[config.mk]
export PLATFORM = ihp-sg13g2
export DESIGN_NAME = mix_column_scheduler
export DESIGN_NICKNAME = d
export VERILOG_FILES = /design/src/rtl/mix_column_scheduler.sv
export SDC_FILE = /design/constraint.sdc
export NUM_CORES = 1
export LEC_CHECK = 0
export BUFFER_PORTS_ARGS = -buffer_cell sg13g2_buf_1
export CAP_MARGIN = 20
export CORE_ASPECT_RATIO = 2
export CORE_MARGIN = 22
export CORE_UTILIZATION = 50
export CTS_BUF_LIST = sg13g2_buf_4
export DETAILED_ROUTE_END_ITERATION = 6
export PLACE_DENSITY_LB_ADDON = 0.25
export SLEW_MARGIN = 20
export SYNTH_ARGS = -nofsm -noshare
export SYNTH_HDL_FRONTEND = slang
export SYNTH_SLANG_ARGS = --single-unit
[constraint.sdc]
create_clock -name clk -period 1.5 [get_ports clk]
set_clock_uncertainty 0.15 [all_clocks]
set_input_delay 0.15 -clock clk [delete_from_list [all_inputs] [get_ports clk]]
set_output_delay 0.15 -clock clk [all_outputs]
set_load 0.005 [all_outputs]
[src/rtl/mix_column_scheduler.sv]
// Column scheduler for a shared pipelined MixColumns unit.
// Splits a 128-bit state into columns, tracks them, reassembles.
module mix_column_scheduler #(
  parameter int WORD_SIZE  = 32,
  parameter int BYTE_SIZE  = 8,
  parameter int MC_LATENCY = 4
) (
  input  logic                   clk,
  input  logic                   rst_n,
  input  logic                   in_valid,
  output logic                   in_ready,
  input  logic [4*WORD_SIZE-1:0] in_state,
  input  logic                   in_bypass,
  output logic [WORD_SIZE-1:0]   col_out,
  input  logic [WORD_SIZE-1:0]   col_in,
  output logic                   out_valid,
  input  logic                   out_ready,
  output logic [4*WORD_SIZE-1:0] out_state,
  output logic                   busy
);

  localparam int COL_BYTES = WORD_SIZE / BYTE_SIZE;
  localparam int COL_STEP  = COL_BYTES * BYTE_SIZE;

  typedef enum logic [1:0] {
    IDLE  = 2'd0,
    FEED  = 2'd1,
    DRAIN = 2'd2,
    HOLD  = 2'd3
  } state_e;

  state_e                 st_q;
  logic [1:0]             k_q;
  logic [2:0]             cap_q;
  logic [4*WORD_SIZE-1:0] data_q;
  logic [4*WORD_SIZE-1:0] out_q;
  logic                   tag_v_q [MC_LATENCY];
  logic [1:0]             tag_i_q [MC_LATENCY];

  logic                   cap_en;
  logic [1:0]             cap_idx;

  assign cap_en    = tag_v_q[MC_LATENCY-1];
  assign cap_idx   = tag_i_q[MC_LATENCY-1];
  assign in_ready  = (st_q == IDLE);
  assign out_valid = (st_q == HOLD);
  assign busy      = (st_q != IDLE);
  assign out_state = out_q;

  // Drive the current column only while feeding; zero keeps the unit quiet.
  always_comb begin
    col_out = '0;
    if (st_q == FEED)
      col_out = data_q[COL_STEP*(3-int'(k_q)) +: WORD_SIZE];
  end

  // Sequencer, tag pipeline and result reassembly.
  always_ff @(posedge clk or negedge rst_n) begin
    if (!rst_n) begin
      st_q   <= IDLE;
      k_q    <= '0;
      cap_q  <= '0;
      data_q <= '0;
      out_q  <= '0;
      for (int i = 0; i < MC_LATENCY; i++) begin
        tag_v_q[i] <= 1'b0;
        tag_i_q[i] <= '0;
      end
    end else begin
      tag_v_q[0] <= (st_q == FEED);
      tag_i_q[0] <= k_q;
      for (int i = 1; i < MC_LATENCY; i++) begin
        tag_v_q[i] <= tag_v_q[i-1];
        tag_i_q[i] <= tag_i_q[i-1];
      end
      if (cap_en) begin
        out_q[COL_STEP*(3-int'(cap_idx)) +: WORD_SIZE] <= col_in;
        cap_q <= cap_q + 3'd1;
      end
      unique case (st_q)
        IDLE: begin
          if (in_valid) begin
            data_q <= in_state;
            k_q    <= '0;
            cap_q  <= '0;
            if (in_bypass) begin
              out_q <= in_state;
              st_q  <= HOLD;
            end else begin
              st_q  <= FEED;
            end
          end
        end
        FEED: begin
          k_q <= k_q + 2'd1;
          if (k_q == 2'd3)
            st_q <= DRAIN;
        end
        DRAIN: begin
          if (cap_en && cap_q == 3'd3)
            st_q <= HOLD;
        end
        HOLD: begin
          if (out_ready)
            st_q <= IDLE;
        end
      endcase
    end
  end

endmodule

==> results of run 1 <==
-- cell usage in the layout (no fill, tap or decap), types with 33 or more instances in the layout --
| master | Yosys | final |
|---|---|---|
| a21oi_1 | 35 | 35 |
| and2_1 | 36 | 35 |
| a22oi_1 | 161 | 161 |
| dlygate4sd3_1 | 0 | 163 |
| buf_1 | 34 | 447 |
| nand2_1 | 37 | 37 |
| mux2_1 | 193 | 193 |
| inv_1 | 68 | 79 |
| buf_2 | 40 | 67 |
| o21ai_1 | 39 | 39 |
| dfrbpq_1 | 275 | 273 |
| nor2b_1 | 34 | 33 |
| buf_4 | 14 | 77 |
-- critical path: cells and delay by family (launching register included) --
kind	cells	cell delay (ns)
flops	1	0.25
mux	1	0.25
simple gates	1	0.09
buf+inv	3	0.28
-- per-layer routing --
layer,GRT usage [%],up-vias
Metal5,0,-
Metal4,0.664,3
Metal2,31.9,5429
Metal1,-,5474
Metal3,18.6,414
-- through the flow --
stage,setup slack [ns],cell area [sq um],TNS [ns],std cells,hold WS (ns)
2_1_floorplan,0.318,23800,0,1063,0.0336
3_3_place_gp,0.0710,26600,0,1502,0.0341
3_5_place_dp,0.0907,26600,0,1504,0.0342
5_1_grt,-0.169,30700,-4.41,1757,0.00573
6_report,-0.0836,30700,-1.31,1757,0.0224
4_1_cts,-0.0967,30700,-2.22,1754,0.00328
-- power groups by stage --
stage               registers [uW]  logic (uW)  clock network (uW)
floorplan                    10000         147                   0
global placement             10000         575                   0
detailed placement           10000         580                   0
CTS                           9870         844                3270
global route                  9860         918                3560
finish                        9870         850                3260
-- worst paths after layout --
kind	slack (ns)	end
worst max-delay path	-0.08	col_out[5]
worst min-delay path	0.02	out_state[45]
worst max register to register	0.11	out_state[74]
worst min register to register	0.02	tag_i_q[4]
max in group asynchronous	0.40	data_q[102]
min in group asynchronous	0.31	out_state[79]
-- flip-flops by register name, summed over array words and instances (netlist names) --
signal and flops:
cap_q 3, tag_i_q 6, k_q 2, cap_en 1
out_state 128, cap_idx 2, tag_v_q 3, data_q 128
st_q 2
-- logic make-up after synthesis --
group	Yosys count
buffers and inverters	173
AND/OR/NAND/NOR	152
XOR/XNOR	3
flip-flops	275
multiplexers	225
AO/OA/AOI/OAI	235
-- layout make-up --
type	count	area (sq um)	area share, %
clock inverters	24	156	0.507
repair buffers	717	7380	24.0
clock buffers	57	827	2.69
inverters	69	383	1.25
multi-input cells	615	8520	27.7
flip-flops and latches	275	13500	43.8
-- what timing repair did --
action                                  4_1_cts  5_1_grt
gates cloned                                  0        0
hold buffers                                163        0
setup buffers                                 6        4
pin swaps                                    18        3
resized for setup                            61       16
endpoints found under the setup margin       33       39
hold endpoints to repair                    265        0
==> impl_results.md, run 1 <==
* Run status: finished, violations left
* Failing checks: negative setup slack
* DR DRC count at 0
* Total clock buffers created by CTS at 50
* Psw at 2240 uW
* Die footprint at 69900 sq um
* Post-DP HPWL at 51100 um
* Antenna diodes at 0
* Top_reg_cell synth: dfrbpq_1
* Netlist cell types at 26
* Layout area overhead at 29.2%
* Final Util at 65.2%
* Slowest-stage cell, CP: dfrbpq_2
* Tot Pwr at 14000 uW
* LEAKAGE at 1.27 uW
* Wire length on Metal4 at 3260 um
* Top cells by area, synth: dfrbpq_1 (57%), mux2_1 (15%), a22oi_1 (7.3%)
* Htree depth at 3
* Int Power at 11700 uW
* Fmax at 0.631 GHz
* Main combinational cell family by area after synthesis: multiplexers
* Sequential Power Share at 70.6%
* HP Start: in_bypass
* Xor/xnor cell area share of the yosys netlist at 0.183%
* Length of routed Metal3 wiring at 28700 um
* Fillers at 2161
* DR top layer: Metal5
* Critical path peak fanout at 8
* Post-synthesis mux area share at 19.8%
* Total grt overflow at 0
* Mapped Area at 23800 sq um
* Final Routed Wirelength at 65800 um
* P per Cell Area at 455 nW/um^2
* Io pins at 328
* Die height at 353 um
* CP cell instances: buf_16 > buf_16 > mux4_1 > and2_1 > buf_1
* Number of global-route vias before repair at 11700
* Critical path launch point: k_q[0]
* Wl on Metal2 at 33900 um
* Max Slew Vio Count at 0
* Final Worst Setup Slack at -0.0836 ns
* Top post-synthesis cells by count: dfrbpq_1 (275), mux2_1 (193), a22oi_1 (161)
* Drt pass-1 iters at 5
* Top cell type's share of synthesized area at 56.6%
* Actual slew at the worst max-slew pin at 0.293 ns
* Top-count cell post-synth: dfrbpq_1
* Final number of setup-violating endpoints at 32
* Crit Path Category: reg -> out
* Startpoint Class: flip-flop
* Min Tclk post-route at 1.58 ns
* Syn avg cell area at 22.4 sq um
* Critical Path RT at 1.20 ns
* Drt via density at 6.44
* Well Taps at 0
* Largest area contributor in the netlist: dfrbpq_1
* Chip Width at 198 um
* Mapped Nets at 1228
* Worst-path clk slew at 0.06 ns
* Max-cap viol count at 0
* Combinational fraction of design power at 6.1%
* CTS root buf: buf_4
* Pins over their fanout limit at 0
* CP peak stage delay at 0.25 ns
* Port Buffers at 327
* Clock Latency Late Sink at 0.43 ns
* Core box area at 47200 sq um
* Post-synthesis compound-gate area fraction at 10.2%
* Largest net degree at the start of global routing at 9
* Final period util at 106%
* Worst Setup End Kind: output port
* RSZ-0062 raised after global routing: true
* Ratio of cells with drive above 1 in the final layout at 10.5%
* Clock share of power at 23.3%
* FF+latch count, synth at 275
* Switch share at 16.0%
* CTS tree: done
* Top cell by count, worst path: buf_16
* Final count of hold timing violations at 0
* Post-synthesis simple-gate area fraction at 5.56%
* Post-synthesis cell count at 1063
* Via count at 11300
* # rows at 81
* R2r startpoint: st_q[0]
* Wire length per cell at 37.5 um
* Yosys warns at 1
* Placer Congestion at 0.584
* Maximum root-to-sink buffer count at 3
* DR iter-0 viols at 790
* Relative slew slack at 88.3%
* Max rail drop VDD at 6.87 mV
* First-pass GRT wire length at 95200 um
* Hold depth at 5
* Gr usage total at 12.4%
* Clk sinks at 275
* Antenna violations before repair at 0
* Initial Util at 50.4%
* Critical Path AT at 1.28 ns
* Fin nets at 1893
* Sequential fraction of the synthesis area at 56.6%
* Post-DRT Antenna Nets at 0
* Reg2reg path depth at 6
* Hold crit path type: in -> reg
Power figures use the tool's default switching activity.
==> inputs of run 2 (changes only) <==
--- a/config.mk
+++ b/config.mk
@@ -8,8 +8,7 @@
 export BUFFER_PORTS_ARGS = -buffer_cell sg13g2_buf_1
 export CAP_MARGIN = 20
 export CORE_ASPECT_RATIO = 2
-export CORE_MARGIN = 22
-export CORE_UTILIZATION = 50
+export CORE_UTILIZATION = 56
 export CTS_BUF_LIST = sg13g2_buf_4
 export DETAILED_ROUTE_END_ITERATION = 6
 export PLACE_DENSITY_LB_ADDON = 0.25
==> run 2 against run 1 <==
The flow still finishes with violations (negative setup slack); maximum frequency up 2.3%; clock power down 9.2%; utilization up 7.9 points; first-iteration DRC count up 23%; routed wire length down 3.2%; final cell count down 1.3%.
==> impl_results.md, run 2 (same netlist as run 1, synthesis figures left out) <==
* Final count of hold timing violations at 0 (unchanged)
* Sequential Power Share at 72.1% (was 70.6%)
* Min Tclk post-route at 1.55 ns (was 1.58 ns)
* CP cell instances: buf_16 > buf_8 > mux4_1 > and2_1 > buf_1 (was buf_16 > buf_16 > mux4_1 > and2_1 > buf_1)
* Final Routed Wirelength at 63700 um (was 65800 um)
* Antenna diodes at 0 (unchanged)
* Final Worst Setup Slack at -0.0478 ns (was -0.0836 ns)
* Well Taps at 0 (unchanged)
* Critical path peak fanout at 6 (was 8)
* Hold crit path type: reg -> reg (was in -> reg)
* Commonest non-fill, non-tap cell in the layout: buf_1 (unchanged)
* Int Power at 11500 uW (was 11700 uW)
* R2r startpoint: st_q[1] (was st_q[0])
* RSZ-0062 raised after global routing: true (unchanged)
* Combinational fraction of design power at 6.3% (was 6.1%)
* Psw at 2150 uW (was 2240 uW)
* Drt pass-1 iters at 4 (was 5)
* Length of routed Metal3 wiring at 26600 um (was 28700 um)
* Actual slew at the worst max-slew pin at 0.259 ns (was 0.293 ns)
* Final Util at 73.1% (was 65.2%)
* Critical path launch point: k_q[0] (unchanged)
* Max-cap viol count at 0 (unchanged)
* Slowest-stage cell, CP: dfrbpq_2 (unchanged)
* Post-DRT Antenna Nets at 0 (unchanged)
* Max Slew Vio Count at 0 (unchanged)
* P per Cell Area at 449 nW/um^2 (was 455 nW/um^2)
* Layout area overhead at 28.3% (was 29.2%)
* Pre-CTS WS at 0.104 ns (was 0.0907 ns)
* Worst Setup End Kind: output port (unchanged)
* Fmax at 0.646 GHz (was 0.631 GHz)
* Drt via density at 6.65 (was 6.44)
* Die footprint at 59000 sq um (was 69900 sq um)
* Io pins at 328 (unchanged)
* Clock Latency Late Sink at 0.40 ns (was 0.43 ns)
* Crit Path Category: reg -> out (unchanged)
* Largest net degree at the start of global routing at 9 (unchanged)
* Critical Path AT at 1.25 ns (was 1.28 ns)
* Maximum root-to-sink buffer count at 3 (unchanged)
* Failing checks: negative setup slack (unchanged)
* Max rail drop VDD at 6.99 mV (was 6.87 mV)
* Critical Path RT at 1.20 ns (about the same)
* Total clock buffers created by CTS at 49 (was 50)
* Run status: finished, violations left (unchanged)
* Switch share at 15.7% (was 16.0%)
* # rows at 76 (was 81)
* Worst-path clk slew at 0.05 ns (was 0.06 ns)
* LEAKAGE at 0.964 uW (was 1.27 uW)
* Via count at 11500 (was 11300)
* HP Start: tag_i_q[5] (was in_bypass)
* Relative slew slack at 89.7% (was 88.3%)
* Initial Util at 56.9% (was 50.4%)
* Most frequent cells in the layout: buf_1 (443), dfrbpq_1 (272), mux2_1 (193) (was buf_1 (447), dfrbpq_1 (273), mux2_1 (193))
* Chip Width at 181 um (was 198 um)
* Antenna violations before repair at 0 (unchanged)
* CP peak stage delay at 0.24 ns (was 0.25 ns)
* Clk sinks at 275 (unchanged)
* Wire length per cell at 36.7 um (was 37.5 um)
* Fin nets at 1879 (was 1893)
* Hold slack final at 0.0331 ns (was 0.0224 ns)
* Final number of setup-violating endpoints at 26 (was 32)
* Core box area at 41800 sq um (was 47200 sq um)
* Wl on Metal2 at 33000 um (was 33900 um)
* Total negative slack at -0.806 ns (was -1.31 ns)
* Startpoint Class: flip-flop (unchanged)
* Placed Area at 26600 sq um (about the same)
* Ratio of cells with drive above 1 in the final layout at 9.52% (was 10.5%)
* Htree depth at 3 (unchanged)
* Port Buffers at 327 (unchanged)
* Pins over their fanout limit at 0 (unchanged)
* Placer Congestion at 0.563 (was 0.584)
* DR top layer: Metal5 (unchanged)
* Die height at 327 um (was 353 um)
* CTS root buf: buf_4 (unchanged)
* Wire length on Metal4 at 3990 um (was 3260 um)
* Total grt overflow at 0 (unchanged)
* Final period util at 103% (was 106%)
* Gr usage total at 14.1% (was 12.4%)
* DR DRC count at 0 (unchanged)
* DR iter-0 viols at 968 (was 790)
* CTS tree: done (unchanged)
* Post-DP HPWL at 47400 um (was 51100 um)
* Design area at 30500 sq um (was 30700 sq um)
* First-pass GRT wire length at 93500 um (was 95200 um)
* Number of global-route vias before repair at 11700 (about the same)
* Clock share of power at 21.6% (was 23.3%)
run 2: changes by cell type in the layout (fill, tap and decap cells not counted), moves of 3 or more:
| cell | delta |
|---|---|
| inv_1 | +3 |
| buf_8 | +6 |
| inv_2 | -4 |
| buf_2 | -9 |
| buf_4 | -13 |
| buf_1 | -4 |
run 2: per-layer routing:
layer,global-route usage (%),vias up
Metal5,0,-
Metal4,1.17,6
Metal2,37.5,5593
Metal3,19.9,499
Metal1,-,5428
run 2: final timing paths:
check                      slack [ns]       endpoint  cells past startpoint
hold reg to reg                  0.03     tag_i_q[3]                      0
max in group asynchronous        0.31     data_q[43]                      5
min in group asynchronous        0.31     data_q[88]                      2
setup / recovery                -0.05    col_out[11]                      5
hold / removal                   0.03     tag_i_q[3]                      0
setup reg to reg                 0.12  out_state[18]                      7
run 2: cell type report:
type | count | area, sq um
Clock buffer | 49 | 711
Sequential cell | 275 | 13500
Inverter | 69 | 381
Multi-Input combinational cell | 615 | 8520
Timing Repair Buffer | 704 | 7300
Fill cell | 1652 | 11300
Clock inverter | 22 | 134
run 2: what timing repair did:
| action | 4_1_cts | 5_1_grt |
|---|---|---|
| resized for setup | 32 | 30 |
| hold endpoints to repair | 262 | 0 |
| setup buffers | 5 | 3 |
| setup endpoints to repair | 34 | 40 |
| hold buffers | 163 | 0 |
| pin swaps | 5 | 9 |
run 2: power groups by stage:
stage / Sequential [uW] / Combinational, uW / Clock (uW)
after floorplan: 10000 / 147 / 0
after global placement: 10000 / 574 / 0
after detailed placement: 10000 / 585 / 0
after CTS: 9870 / 846 / 2940
after global routing: 9870 / 929 / 3220
final: 9870 / 869 / 2960
run 2: worst max-delay path, delay by kind of cell, from the launching register on:
kind	cells	cell delay (ns)
flip-flops	1	0.24
multiplexers	1	0.23
buffers and inverters	3	0.30
AND/OR/NAND/NOR	1	0.09
run 2: through the flow:
stage          power (uW)  std cells
6_report            13700       1734
5_1_grt             14000       1734
4_1_cts             13700       1731
3_5_place_dp        10600       1492
3_3_place_gp        10600       1492
2_1_floorplan       10200       1063
==> inputs of run 3 (changes only) <==
--- a/config.mk
+++ b/config.mk
@@ -5,6 +5,7 @@
 export SDC_FILE = /design/constraint.sdc
 export NUM_CORES = 1
 export LEC_CHECK = 0
+export ABC_AREA = 1
 export BUFFER_PORTS_ARGS = -buffer_cell sg13g2_buf_1
 export CAP_MARGIN = 20
 export CORE_ASPECT_RATIO = 2
@@ -12,6 +13,7 @@
 export CTS_BUF_LIST = sg13g2_buf_4
 export DETAILED_ROUTE_END_ITERATION = 6
 export PLACE_DENSITY_LB_ADDON = 0.25
+export SETUP_SLACK_MARGIN = 0.4
 export SLEW_MARGIN = 20
 export SYNTH_ARGS = -nofsm -noshare
 export SYNTH_HDL_FRONTEND = slang
==> run 3 against run 2 <==
The run still ends with negative setup slack unresolved; final area up 11%; worst setup slack worse by 0.11 ns; critical path depth up 3; global-route usage up 2.7 points; sequential cell count unchanged; power up 1.3%; via count up 28%; sequential power down 1%; maximum frequency down 6.4%; die area up 2.0%; sequential share of layout area down 4.5 points; synthesized area up 2.3%; critical path type unchanged; largest cell class unchanged.
==> impl_results.md, run 3 <==
* Antenna violations before repair at 2 (was 0)
* Total negative slack at -3.34 ns (was -0.806 ns)
* Die footprint at 60200 sq um (was 59000 sq um)
* Final period util at 110% (was 103%)
* Well Taps at 0 (unchanged)
* Clk sinks at 275 (unchanged)
* Top-count cell post-synth: nand2_1 (was dfrbpq_1)
* Worst Setup End Kind: output port (unchanged)
* Most frequent cells in the layout: buf_1 (392), nand2_1 (374), dfrbpq_1 (270) (was buf_1 (443), dfrbpq_1 (272), mux2_1 (193))
* Max Slew Vio Count at 0 (unchanged)
* CTS root buf: buf_4 (unchanged)
* First-pass GRT wire length at 111000 um (was 93500 um)
* Antenna diodes at 0 (unchanged)
* Min Tclk post-route at 1.65 ns (was 1.55 ns)
* Number of global-route vias before repair at 14000 (was 11700)
* Pins over their fanout limit at 0 (unchanged)
* Via count at 14700 (was 11500)
* Metal3 usage at 23.6% (was 19.9%)
* Placer Congestion at 0.572 (was 0.563)
* Hold crit path type: reg -> reg (unchanged)
* Yosys warns at 1 (unchanged)
* Crit Path Category: reg -> out (unchanged)
* Die height at 330 um (was 327 um)
* Netlist cell types at 21 (was 26)
* Routing usage on Metal2 at 43.3% (was 37.5%)
* Mapped Area at 24300 sq um (was 23800 sq um)
* DR iter-0 viols at 1234 (was 968)
* Cell family with most CP delay: buffers and inverters (unchanged)
* CTS tree: done (unchanged)
* P per Cell Area at 409 nW/um^2 (was 449 nW/um^2)
* Maximum root-to-sink buffer count at 3 (unchanged)
* Top cell by count, worst path: buf_8
* DR DRC count at 0 (unchanged)
* Drt pass-1 iters at 7 (was 4)
* Worst reg2reg setup slack at 0.06 ns (was 0.12 ns)
* Max-cap viol count at 0 (unchanged)
* CP peak stage delay at 0.25 ns (was 0.24 ns)
* Sequential fraction of the synthesis area at 55.3% (was 56.6%)
* Mapped Nets at 1768 (was 1228)
* Critical path peak fanout at 6 (unchanged)
* Top_reg_cell synth: dfrbpq_1 (unchanged)
* # rows at 77 (was 76)
* Metal4 GRT Util at 2.85% (was 1.17%)
* Io pins at 328 (unchanged)
* FF+latch count, synth at 275 (unchanged)
* Initial Util at 57.0% (was 56.9%)
* Final count of hold timing violations at 0 (unchanged)
* Final Worst Setup Slack at -0.154 ns (was -0.0478 ns)
* Run status: finished, violations left (unchanged)
* Htree depth at 3 (unchanged)
* Most congested layer reported by global routing: Metal2 (unchanged)
* LEAKAGE at 0.861 uW (was 0.964 uW)
* Total clock buffers created by CTS at 50 (was 49)
* Total grt overflow at 0 (unchanged)
* Top cells by area, synth: dfrbpq_1 (55%), nand2_1 (11%), nor2_1 (7.3%) (was dfrbpq_1 (57%), mux2_1 (15%), a22oi_1 (7.3%))
* Largest net degree at the start of global routing at 9 (unchanged)
* WP buf/inv at 4 (was 3)
* Fmax at 0.605 GHz (was 0.646 GHz)
* Fin nets at 2493 (was 1879)
* Relative slew slack at 87.3% (was 89.7%)
* Post-DP HPWL at 58200 um (was 47400 um)
* Final Routed Wirelength at 79600 um (was 63700 um)
* Startpoint Class: flip-flop (unchanged)
* Syn avg cell area at 15.2 sq um (was 22.4 sq um)
* Wire length per cell at 33.9 um (was 36.7 um)
* Actual slew at the worst max-slew pin at 0.317 ns (was 0.259 ns)
* Critical Path AT at 1.35 ns (was 1.25 ns)
* Final number of setup-violating endpoints at 32 (was 26)
* Design area at 34000 sq um (was 30500 sq um)
* Top cell type's share of synthesized area at 55.3% (was 56.6%)
* Worst-path clk slew at 0.05 ns (about the same)
* Gr usage total at 16.8% (was 14.1%)
* Commonest non-fill, non-tap cell in the layout: buf_1 (unchanged)
* Placed Area at 27600 sq um (was 26600 sq um)
* Chip Width at 182 um (was 181 um)
* Max rail drop VDD at 15.0 mV (was 6.99 mV)
* Core box area at 42800 sq um (was 41800 sq um)
* Post-DRT Antenna Nets at 0 (unchanged)
* Critical Path RT at 1.20 ns (about the same)
* Top post-synthesis cells by count: nand2_1 (385), dfrbpq_1 (275), nor2_1 (245) (was dfrbpq_1 (275), mux2_1 (193), a22oi_1 (161))
* Port Buffers at 327 (unchanged)
* Slowest-stage cell, CP: dfrbpq_2 (unchanged)
* Clock Latency Late Sink at 0.40 ns (about the same)
* RSZ-0062 raised after global routing: true (unchanged)
* Ratio of cells with drive above 1 in the final layout at 19.6% (was 9.52%)
* Post-synthesis cell count at 1603 (was 1063)
* Pre-CTS WS at -0.133 ns (was 0.104 ns)
* Drt via density at 6.28 (was 6.65)
* Failing checks: negative setup slack (unchanged)
* Final Util at 79.5% (was 73.1%)
* Layout area overhead at 39.5% (was 28.3%)
* CP cell instances: buf_8 > buf_8 > buf_16 > o21ai_1 > a21oi_2 > nor3_2 > nor2_1 > buf_2 (was buf_16 > buf_8 > mux4_1 > and2_1 > buf_1)
* Largest area contributor in the netlist: dfrbpq_1 (unchanged)
run 3: worst reg2reg max path, delay by kind of cell, from the launching register on:
family	cells	stage delay (ns)
buf+inv	5	0.51
simple gates	5	0.39
flops	1	0.21
compound gates	1	0.07
run 3: kinds of logic after synthesis:
logic type | count (synthesis) | synth area share, %
AO/OA/AOI/OAI | 302 | 11.3
buffers and inverters | 262 | 8.39
AND/OR/NAND/NOR | 734 | 22.7
multiplexers | 30 | 2.24
flip-flops | 275 | 55.3
run 3: report_power, final:
part / total [uW] / internal, uW / switching (uW)
logic: 886 / 433 / 452
registers: 9750 / 9690 / 62.4
clock network: 3240 / 1440 / 1800
total: 13900 / 11600 / 2320
run 3: path summary, 6_finish.rpt:
kind,start,end,cells past startpoint
hold / removal,tag_v_q[1],cap_en,0
min in group asynchronous,rst_n,out_state[68],2
setup reg to reg,st_q[1],out_state[99],11
hold reg to reg,tag_v_q[1],cap_en,0
setup / recovery,k_q[0],col_out[30],8
max in group asynchronous,rst_n,out_state[78],4
run 3: per-stage QoR:
| stage | power, uW | cells | hold WS (ns) |
|---|---|---|---|
| finish | 13900 | 2349 | 0.0497 |
| CTS | 13800 | 2317 | 0.000376 |
| detailed placement | 10500 | 2069 | 0.0368 |
| global route | 14200 | 2349 | 0.0252 |
| global placement | 10500 | 2066 | 0.0358 |
| floorplan | 9990 | 1603 | 0.0336 |
run 3: per-layer routing:
layer | part of all wire, % | wire length (um)
Metal5 | 0.37 | 295
Metal2 | 48 | 38100
Metal4 | 12 | 9390
Metal3 | 40 | 31800
run 3: final cells by class:
| class | count | area [sq um] |
|---|---|---|
| Clock buffer | 57 | 827 |
| Inverter | 161 | 911 |
| Multi-Input combinational cell | 1066 | 9560 |
| Fill cell | 1585 | 8780 |
| Timing Repair Buffer | 774 | 9100 |
| Sequential cell | 275 | 13500 |
| Clock inverter | 16 | 99.8 |
run 3: timing repair:
item	4_1_cts	5_1_grt
pin swaps	58	44
setup buffers	18	32
endpoints found under the hold margin	263	0
endpoints found under the setup margin	290	296
gates resized for setup	329	145
hold buffers	157	0
